**config.mk**
```make
export PLATFORM = asap7
export DESIGN_NAME = ram_burst_master
export DESIGN_NICKNAME = d
export VERILOG_FILES = /design/src/rtl/ram_burst_pkg.sv /design/src/rtl/ram_rd_buf.sv /design/src/rtl/ram_burst_master.sv
export SDC_FILE = /design/constraint.sdc
export NUM_CORES = 1
export LEC_CHECK = 0
export ABC_CLOCK_PERIOD_IN_PS = 790
export BUFFER_PORTS_ARGS = -buffer_cell BUFx2_ASAP7_75t_R
export CAP_MARGIN = 30
export CORE_ASPECT_RATIO = 0.8
export CORE_MARGIN = 1
export CORE_UTILIZATION = 30
export CORNER = TC
export CTS_CLUSTER_SIZE = 12
export DETAILED_ROUTE_END_ITERATION = 7
export PLACE_DENSITY = 0.55
export REMOVE_ABC_BUFFERS = 1
export SLEW_MARGIN = 20
export SYNTH_ARGS = -nofsm -noshare
export SYNTH_HDL_FRONTEND = slang
export SYNTH_HIERARCHICAL = 1
export SYNTH_MINIMUM_KEEP_SIZE = 0
export SYNTH_SLANG_ARGS = --single-unit
export TNS_END_PERCENT = 1
```
**constraint.sdc**
```tcl
# times in ps, capacitances in fF
create_clock -name clk -period 790 [get_ports clk]
set_input_delay 158 -clock clk [delete_from_list [all_inputs] [get_ports clk]]
set_output_delay 158 -clock clk [all_outputs]
set_load 0.5 [all_outputs]
```
**src/rtl/ram_burst_pkg.sv**
```systemverilog
// Shared types and constants for the RAM burst master and its read buffer.
package ram_burst_pkg;

  typedef enum logic [2:0] {
    IDLE  = 3'd0,
    WRITE = 3'd1,
    READ  = 3'd2,
    DRAIN = 3'd3,
    DONE  = 3'd4
  } state_e;

  // Encoding of the RAM port rw_ line and of req_rw_.
  localparam logic RW_READ  = 1'b1;
  localparam logic RW_WRITE = 1'b0;

endpackage

```
**src/rtl/ram_rd_buf.sv**
```systemverilog
// Two-entry synchronous FIFO that decouples RAM read data from the rd sink.
// A push and a pop may happen in the same cycle, also when the FIFO is full.
module ram_rd_buf #(
  parameter int DATA = 16
) (
  input  logic            clk,
  input  logic            reset_,
  input  logic            push,
  input  logic            pop,
  input  logic [DATA-1:0] wdata,
  output logic [DATA-1:0] rdata,
  output logic            full,
  output logic            empty,
  output logic [1:0]      count
);

  logic [DATA-1:0] mem_q [2];
  logic [DATA-1:0] mem_d [2];
  logic            wr_ptr_q, wr_ptr_d;
  logic            rd_ptr_q, rd_ptr_d;
  logic [1:0]      count_q, count_d;
  logic            do_push, do_pop;

  assign full  = (count_q == 2'd2);
  assign empty = (count_q == 2'd0);
  assign count = count_q;
  assign rdata = mem_q[rd_ptr_q];

  // Next storage/pointer values from this cycle's push and pop.
  always_comb begin
    mem_d    = mem_q;
    wr_ptr_d = wr_ptr_q;
    rd_ptr_d = rd_ptr_q;
    do_pop   = pop && !empty;
    do_push  = push && (!full || do_pop);
    if (do_push) begin
      mem_d[wr_ptr_q] = wdata;
      wr_ptr_d        = ~wr_ptr_q;
    end
    if (do_pop) begin
      rd_ptr_d = ~rd_ptr_q;
    end
    count_d = count_q + {1'b0, do_push} - {1'b0, do_pop};
  end

  // Storage and pointers, cleared by synchronous reset.
  always_ff @(posedge clk) begin
    if (!reset_) begin
      mem_q    <= '{default: '0};
      wr_ptr_q <= 1'b0;
      rd_ptr_q <= 1'b0;
      count_q  <= 2'd0;
    end else begin
      mem_q    <= mem_d;
      wr_ptr_q <= wr_ptr_d;
      rd_ptr_q <= rd_ptr_d;
      count_q  <= count_d;
    end
  end

endmodule

```
**src/rtl/ram_burst_master.sv**
```systemverilog
// Burst initiator for one port of the flip-flop RAM.
//
// state | meaning
// IDLE  | waiting for a request, req_ready high
// WRITE | one RAM write per accepted wr beat
// READ  | issuing RAM reads while buffer + in-flight leaves room
// DRAIN | all reads issued, waiting for the sink to take the rest
// DONE  | one-cycle done pulse
//
// The read buffer holds at most two beats; reads are issued only when
// buffered + in-flight beats, after this cycle's pop, stay below two, so
// the buffer can never overflow regardless of rd_ready.
module ram_burst_master
  import ram_burst_pkg::*;
#(
  parameter  int DATA   = 16,
  parameter  int DEPTH  = 4,
  parameter  int MAXLEN = 8,
  parameter  int RD_LAT = 0,
  localparam int ADDR   = $clog2(DEPTH),
  localparam int LENW   = $clog2(MAXLEN + 1)
) (
  input  logic            clk,
  input  logic            reset_,
  input  logic            req_valid,
  output logic            req_ready,
  input  logic            req_rw_,
  input  logic [ADDR-1:0] req_addr,
  input  logic [LENW-1:0] req_len,
  input  logic            wr_valid,
  output logic            wr_ready,
  input  logic [DATA-1:0] wr_data,
  output logic            rd_valid,
  input  logic            rd_ready,
  output logic [DATA-1:0] rd_data,
  output logic            done,
  output logic            ram_en,
  output logic            ram_rw_,
  output logic [ADDR-1:0] ram_addr,
  output logic [DATA-1:0] ram_wdata,
  input  logic [DATA-1:0] ram_rdata
);

  state_e          state_q, state_d;
  logic [ADDR-1:0] addr_q, addr_d, addr_nxt;
  logic [LENW-1:0] rem_q, rem_d;
  logic            inflight_q, inflight_d;

  logic            wr_beat, rd_issue;
  logic            buf_push, buf_pop, buf_full, buf_empty;
  logic [1:0]      buf_count;
  logic [DATA-1:0] buf_head;
  logic [2:0]      occ;

  // Outputs are forced low while reset_ is asserted, before the first edge.
  assign addr_nxt = (addr_q == ADDR'(DEPTH - 1)) ? '0 : addr_q + 1'b1;
  assign buf_push = (RD_LAT == 0) ? rd_issue : inflight_q;
  assign rd_valid = reset_ && !buf_empty;
  assign rd_data  = reset_ ? buf_head : '0;

  ram_rd_buf #(.DATA(DATA)) u_rd_buf (
    .clk    (clk),
    .reset_ (reset_),
    .push   (buf_push),
    .pop    (buf_pop),
    .wdata  (ram_rdata),
    .rdata  (buf_head),
    .full   (buf_full),
    .empty  (buf_empty),
    .count  (buf_count)
  );

  // State register.
  always_ff @(posedge clk) begin
    if (!reset_) state_q <= IDLE;
    else         state_q <= state_d;
  end

  // Address, remaining-beat down-counter and read in-flight flag.
  always_ff @(posedge clk) begin
    if (!reset_) begin
      addr_q     <= '0;
      rem_q      <= '0;
      inflight_q <= 1'b0;
    end else begin
      addr_q     <= addr_d;
      rem_q      <= rem_d;
      inflight_q <= inflight_d;
    end
  end

  // Next state and datapath updates.
  always_comb begin
    state_d    = state_q;
    addr_d     = addr_q;
    rem_d      = rem_q;
    inflight_d = (RD_LAT != 0) && rd_issue;
    unique case (state_q)
      IDLE: begin
        if (req_valid && req_ready) begin
          addr_d = req_addr;
          rem_d  = req_len;
          if (req_len == '0)            state_d = DONE;
          else if (req_rw_ == RW_READ)  state_d = READ;
          else                          state_d = WRITE;
        end
      end
      WRITE: begin
        if (wr_beat) begin
          addr_d = addr_nxt;
          rem_d  = rem_q - 1'b1;
          if (rem_q == LENW'(1)) state_d = DONE;
        end
      end
      READ: begin
        if (rd_issue) begin
          addr_d = addr_nxt;
          rem_d  = rem_q - 1'b1;
          if (rem_q == LENW'(1)) state_d = DRAIN;
        end
      end
      DRAIN: begin
        // Leave as soon as this cycle's pop empties the buffer, so done
        // follows the last rd handshake by exactly one cycle.
        if (!inflight_q && (buf_count == {1'b0, buf_pop})) state_d = DONE;
      end
      DONE:    state_d = IDLE;
      default: state_d = IDLE;
    endcase
  end

  // Handshakes and RAM port drive for the current state.
  always_comb begin
    req_ready = 1'b0;
    wr_ready  = 1'b0;
    done      = 1'b0;
    ram_en    = 1'b0;
    ram_rw_   = RW_WRITE;
    ram_addr  = '0;
    ram_wdata = '0;
    wr_beat   = 1'b0;
    rd_issue  = 1'b0;
    buf_pop   = reset_ && !buf_empty && rd_ready;
    occ       = {1'b0, buf_count} + {2'b00, inflight_q} - {2'b00, buf_pop};
    if (reset_) begin
      unique case (state_q)
        IDLE:  req_ready = 1'b1;
        WRITE: begin
          wr_ready = 1'b1;
          wr_beat  = wr_valid;
          if (wr_valid) begin
            ram_en    = 1'b1;
            ram_addr  = addr_q;
            ram_wdata = wr_data;
          end
        end
        READ: begin
          rd_issue = (occ < 3'd2) && !(buf_full && !buf_pop);
          if (rd_issue) begin
            ram_en   = 1'b1;
            ram_rw_  = RW_READ;
            ram_addr = addr_q;
          end
        end
        DONE:    done = 1'b1;
        default: ;
      endcase
    end
  end

endmodule

```
==> results.md, run 1 <==
* Hold Path Class: register to register
* Core area at 127.9 sq um
* Final Instance Area at 46.58 sq um
* Vias in the first global route at 2904
* R2R Path End: u_rd_buf/mem_q[9]
* Mapped cell area at 39.50 sq um
* Pwr Total at 0.2642 mW
* Crit-path cells: BUFx2, AND4x1, XNOR2x2, AND3x1, NOR2x1, NOR2x1, BUFx2
* CP Buf/Inv Count at 2
* Crit start category: primary input
* Total CTS buffers at 5
* Htree depth at 2
* Worst-Skew Late Latency at 57 ps
* Crit path DAT at 410 ps
* Die Ht at 12.26 microns
* Number of port buffers at 83
* Average wire per standard cell at 1.788 microns
* CP required at 632 ps
* Cells after DPL at 460
* Critical-path top delay cell: AND3x1
* PD cells at 5672 nW/um^2
* Total Wirelength at 837 microns
* CP Max Fanout at 22
* Die X at 14.83 microns
* Post-CTS setup repair buffer count at 0
* Layout Cells excl Fill at 468
* Max-slew violation count at 0
* GP Congestion at 0.5253
* Worst Setup End Kind: output port
* Leakage Power at 45.77 nW
* M4 WL at 38 microns
* 1st-pass router iterations at 4
* Crit path time final at 567.5 ps
* Fmax at 1.762 GHz
* Final Skew at 2.860 ps
* Die ar. at 181.8 sq um
* Clock Pin Slew Worst Setup and Hold Paths at 25 ps
* Total global routing overflow at 0
* Hold depth at 2
* Hold_sp: rem_q[1]
* Cts repair resizes at 0
* Slew HR at 54.24%
* Final worst slack at 222.5 ps
* Antenna cells at 0
* Area growth syn-to-layout at 17.94%
* Synth top area share at 33.22%
* Setup TNS at 0 ps
* Yosys warnings at 33
* FF-to-FF Start: u_rd_buf/count[0]
* Site Rows at 37
* CP top delay family: simple AND/OR/NAND/NOR gates
* Post-synthesis async set-or-reset flop share at 0%
* Unrepaired setup endpoints after global routing: no
* # IOs at 84
* CTS tree: built
* Sequential-to-total area share from yosys stat at 33.22%
* Final setup viols at 0
* DR WL M3 at 391 microns
* Worst IR drop on VDD at 1.256 mV
* Distinct cells, synth at 34
* Setup WS pre-CTS at 221.7 ps
* Synthesized flop and latch total at 45
* Nets at 437
* Final period util at 71.84%
* Clock buffer depth at 2
* Syn_area_per_cell at 0.1219 sq um
* Main synth FF type: DFFHQNx1
* M2 WL at 347 microns
* Max cap viols at 0
* Status: finished clean
* Hold WS at 72.54 ps
* Synth cell count leaders: 45 x DFFHQNx1, 40 x OA211x2, 39 x NAND2x1, 33 x INVx1, 28 x AO21x1
* Slew @ Worst Pin at 146.4 ps
* First-pass GRT wire length at 1311 microns
* FF-to-FF path depth at 8
* Largest net degree at the start of global routing at 46
* Clock sink count at 45
* Critical Path Max Stage Delay at 52 ps
* Area contributors post-synth: DFFHQNx1 33%, OA211x2 12%, NAND2x1 8.6%, AO21x1 6.2%, AND2x2 5.5%
* Vias at 3083
* Post-Route Utilization at 36.44%
* DPL Wire Length at 609.3 microns
* Global Route Usage Sum at 5.483%
* Final Hold Viols at 0
* Fill cell total of the finished layout at 661
* Hold buffers post-CTS at 0
* Hold path endpoint: rem_q[1]
* DRT iter0 DRCs at 78
* Starting Density at 30.89%
* Post-Syn Instances at 324
* CTS root buf: BUFx4
* DRT antenna net count at 0
* DRC viols at 0
* Worst Setup Path Type: primary input to output port
* Share of cells above drive strength 1 at 50.25%
* R2R Setup Slk at 353 ps
* Area after DPL at 45.81 sq um
* Via density at 6.588
* Largest area contributor in the netlist: DFFHQNx1
* Most common cell in the synthesized netlist: DFFHQNx1
[cell families (layout without fill, tap and decap cells)]
| kind of cell | count (synthesis) | after routing | share of synthesized area, % |
|---|---|---|---|
| xor gates and xnor gates | 5 | 5 | 2.030 |
| and+or+nand+nor | 114 | 114 | 26.54 |
| DFF | 45 | 45 | 33.22 |
| AOI/OAI and AO/OA | 101 | 101 | 28.76 |
| buffers and inverters | 59 | 129 | 9.450 |
[cell type report]
class,count,area [sq um],share of cell area [%]
multi-input combinational,220,22.64,48.61
sequential,45,13.12,28.17
timing repair buffer,85,6.226,13.36
tap,74,2.158,4.632
inverter,36,1.662,3.568
clock buffer,7,0.6998,1.502
clock inverter,1,0.07290,0.1565
[registers in the layout, indices dropped and copies added, names as in the netlist]
register / count
addr_q: 2
rem_q: 4
state_q: 3
u_rd_buf/count: 2
u_rd_buf/mem_q: 32
u_rd_buf/rd_ptr_q: 1
u_rd_buf/wr_ptr_q: 1
[cells in the final DEF, fill, tap and decap left out, types with 8 or more instances in the layout]
master / instances
OA21x2: 17
BUFx2: 84
DFFHQNx1: 45
AO21x1: 28
AND4x1: 8
AND2x2: 25
AND3x1: 23
NAND2x1: 39
OA211x2: 40
INVx1: 33
[worst reg2reg max path, stage by stage, from the launching register on]
cell and delay (ps):
DFFHQNx1 82, AND2x2 40, INVx1 17, AND4x1 37
XNOR2x2 42, AND3x1 39, OA31x2 71, NAND2x2 54
OA211x2 44
[power breakdown]
group	switching, mW	internal [mW]	leakage (nW)
registers	0.0129	0.0880	9.95
logic	0.0608	0.0653	34.9
clock network	0.0217	0.0156	0.878
[layer usage]
| layer | share of wire (%) | track usage, % |
|---|---|---|
| M7 | 0 | 0 |
| M6 | 0 | 0 |
| M5 | 7.2 | 2.726 |
| M4 | 4.5 | 1.328 |
| M3 | 47 | 10.43 |
| M2 | 41 | 12.39 |
[how the worst max path moves through the flow]
stage | from | endpoint | slack (ps) | cells past startpoint
after floorplan | rd_ready | ram_addr[0] | 324 | 5
after global placement | reset_ | ram_addr[0] | 225 | 7
after detailed placement | reset_ | ram_addr[0] | 222 | 7
after CTS | reset_ | ram_addr[0] | 221 | 7
after global routing | reset_ | ram_addr[0] | 212 | 7
final | reset_ | ram_addr[0] | 222 | 7
(Power assumes the default switching activity.)
==> inputs of run 2 (changes only) <==
- ABC_AREA: unset -> 1
- ABC_CLOCK_PERIOD_IN_PS: 790 -> 540
- PLACE_DENSITY: 0.55 -> 0.54
- clock period: 790 -> 540 ps (I/O delays scaled with it)
==> run 2 against run 1 <==
Compared with the run above: clock power increased by 44%; die area increased by 8.1%; combinational power increased by 52%; sequential power increased by 37%; flip-flop and latch count unchanged; cell area increased by 6.9%; first-iteration DRC count decreased by 14%; final cell count increased by 3.8%; utilization decreased by 1.1 points.
==> results.md, run 2 <==
* Status: finished clean
* CP Buf/Inv Count at 2
* GP Congestion at 0.5796
* Final worst slack at 83.55 ps
* Slew @ Worst Pin at 207.4 ps
* FF-to-FF Start: u_rd_buf/count[0]
* Worst-Skew Late Latency at 57 ps
* Crit-path cells: AND2x2, INVx1, NAND3x1, OAI21x1, AOI21x1, AO21x1, AND2x2, BUFx2
* Clock Pin Slew Worst Setup and Hold Paths at 28 ps
* Layout Cells excl Fill at 486
* Clock sink count at 45
* PD cells at 7688 nW/um^2
* Fmax at 2.191 GHz
* Hold_sp: u_rd_buf/mem_q[18]
* Final Skew at 2.951 ps
* Sequential power share at 36.0%
* Clk pwr share at 14.0%
* Total Wirelength at 846 microns
* DPL Wire Length at 649.1 microns
* Cells after DPL at 479
* Net Switching at 0.1599 mW
* Post-synthesis async set-or-reset flop share at 0%
* Average wire per standard cell at 1.741 microns
* Area contributors post-synth: DFFHQNx1 30%, AOI21x1 18%, AND2x2 11%, OA21x2 8.3%, OAI21x1 5.9%
* Clock buffer depth at 2
* Via density at 6.175
* Worst Setup EP: ram_addr[0]
* Die X at 15.43 microns
* Crit path top cell by count: AND2x2
* Critical Path Max Stage Delay at 83 ps
* # IOs at 84
* Unrepaired setup endpoints after global routing: no
* Post-CTS setup repair buffer count at 0
* Hold buffers post-CTS at 0
* Largest area contributor in the netlist: DFFHQNx1
* R2R Path End: u_rd_buf/mem_q[6]
* Commonest non-fill, non-tap cell in the layout: BUFx2
* Most common cell in the synthesized netlist: AOI21x1
* Crit start category: register
* Regs by FF count: u_rd_buf/mem_q: 32 flops, rem_q: 4 flops, state_q: 3 flops
* Total global routing overflow at 0
* Leakage Power at 49.49 nW
* DRT antenna net count at 0
* Syn_area_per_cell at 0.1284 sq um
* Antenna cells at 0
* Max reg flops at 32
* Post-Syn Instances at 337
* Largest net degree at the start of global routing at 34
* Distinct cells, synth at 29
* Area growth syn-to-layout at 15.10%
* Total CTS buffers at 5
* 1st-pass router iterations at 3
* Commonest non-fill, non-tap cells in the layout: 83 x BUFx2, 65 x AOI21x1, 54 x AND2x2
* Crit path time final at 456.4 ps
* Die ar. at 196.5 sq um
* Max cap viols at 0
* Setup WS pre-CTS at 82.14 ps
* Yosys warnings at 33
* Max-slew violation count at 0
* Worst IR drop on VDD at 2.143 mV
* Global Route Usage Sum at 5.380%
* Mapped cell area at 43.26 sq um
* Fill cell total of the finished layout at 703
* Starting Density at 30.68%
* Hold depth at 2
* CP top delay family: compound AO/OA/AOI/OAI gates
* FF-to-FF path depth at 10
* CP required at 432 ps
* DRC viols at 0
* Synth cell count leaders: 65 x AOI21x1, 54 x AND2x2, 45 x DFFHQNx1, 35 x OA21x2, 28 x INVx1
* Synth top area share at 30.33%
* Die Ht at 12.74 microns
* Crit path DAT at 348 ps
* CTS tree: built
* Final setup viols at 0
* Cts repair resizes at 0
* Worst Setup End Kind: output port
* Vias in the first global route at 2833
* Worst Setup Path Type: register to output port
* Synthesized flop and latch total at 45
* WP depth at 8
* Setup crit start: u_rd_buf/count[1]
* CTS root buf: BUFx4
* Critical-path top delay cell: DFFHQNx1
* Nets at 452
* Site Rows at 39
* Share of cells above drive strength 1 at 50.00%
* Final period util at 84.53%
* R2R Setup Slk at 144 ps
* Comb pwr share at 49.9%
* CP Max Fanout at 5
* Core area at 141.0 sq um
* Vias at 3001
* Setup TNS at 0 ps
* Htree depth at 2
* Top reg by flops: u_rd_buf/mem_q
* Sequential-to-total area share from yosys stat at 30.33%
* Number of port buffers at 83
* Hold Path Class: register to register
* Internal at 0.2229 mW
* Main synth FF type: DFFHQNx1
* First-pass GRT wire length at 1387 microns
* Sw Share at 41.76%
* Final Hold Viols at 0
* Slew HR at 35.20%
* DRT iter0 DRCs at 67
## run 2: cell types whose count changed after synthesis, moves of 5 or more
cell	change
AND2x2	+29
AOI21x1	+60
AND4x1	-6
BUFx2	-8
OA211x2	-40
NAND3x1	+10
INVx1	-5
OA21x2	+18
NOR2x1	+5
NAND2x1	-29
AND3x1	-18
OAI21x1	+20
AO21x1	-21
## run 2: stage by stage
| stage | hold WS (ps) | util [%] | cell area, sq um | power, mW |
|---|---|---|---|---|
| after floorplan | 65.25 | - | 40.49 | 0.3041 |
| after global placement | 67.90 | 34.81 | 49.09 | 0.3358 |
| after detailed placement | 68.16 | 34.81 | 49.09 | 0.3354 |
| after CTS | 67.53 | 35.31 | 49.79 | 0.3859 |
| after global routing | 66.29 | 35.31 | 49.79 | 0.4003 |
| final | 67.26 | 35.31 | 49.79 | 0.3828 |
## run 2: kinds of logic (layout without fill, tap and decap cells)
family                    Yosys count  after routing  synth area share, %
AOI/OAI and AO/OA                 129            129                33.13
and+or+nand+nor                   101            101                24.13
buffers and inverters              57            128                10.55
DFF                                45             45                30.33
xor gates and xnor gates            5              5                1.854
## run 2: power groups by stage
| stage | clock network [mW] | logic (mW) | registers (mW) |
|---|---|---|---|
| 2_1_floorplan | 0 | 0.161 | 0.143 |
| 6_report | 0.0538 | 0.191 | 0.138 |
| 3_5_place_dp | 0 | 0.193 | 0.143 |
| 3_3_place_gp | 0 | 0.193 | 0.143 |
| 4_1_cts | 0.0548 | 0.193 | 0.138 |
| 5_1_grt | 0.0582 | 0.203 | 0.139 |
## run 2: cell type report
cell class / count / area (sq um) / area share (%)
Clock buffer: 5 / 0.5103 / 1.025
Multi-Input combinational cell: 235 / 25.57 / 51.36
Timing Repair Buffer: 86 / 6.313 / 12.68
Clock inverter: 2 / 0.1895 / 0.3807
Sequential cell: 45 / 13.12 / 26.35
Tap cell: 78 / 2.274 / 4.568
Inverter: 35 / 1.808 / 3.631
## run 2: metal layers
layer	GRT usage [%]	wire length, microns
M2	13.02	388
M3	9.240	354
M4	2.311	64
M5	1.970	39
M6	0	0
M7	0	0
## run 2: how the worst min path moves through the flow
| stage | to | slack (ps) |
|---|---|---|
| 3_3_place_gp | u_rd_buf/mem_q[26] | 68 |
| 5_1_grt | u_rd_buf/mem_q[3] | 66 |
| 2_1_floorplan | rem_q[2] | 65 |
| 6_report | u_rd_buf/mem_q[18] | 67 |
| 3_5_place_dp | rem_q[2] | 68 |
| 4_1_cts | u_rd_buf/mem_q[17] | 68 |
## run 2: worst reg2reg max path, delay by kind of cell (launching register included)
kind                   cells  stage delay, ps
AO/OA/AOI/OAI              5             144
buffers and inverters      2              49
flip-flops                 1              53
AND/OR/NAND/NOR            3             140
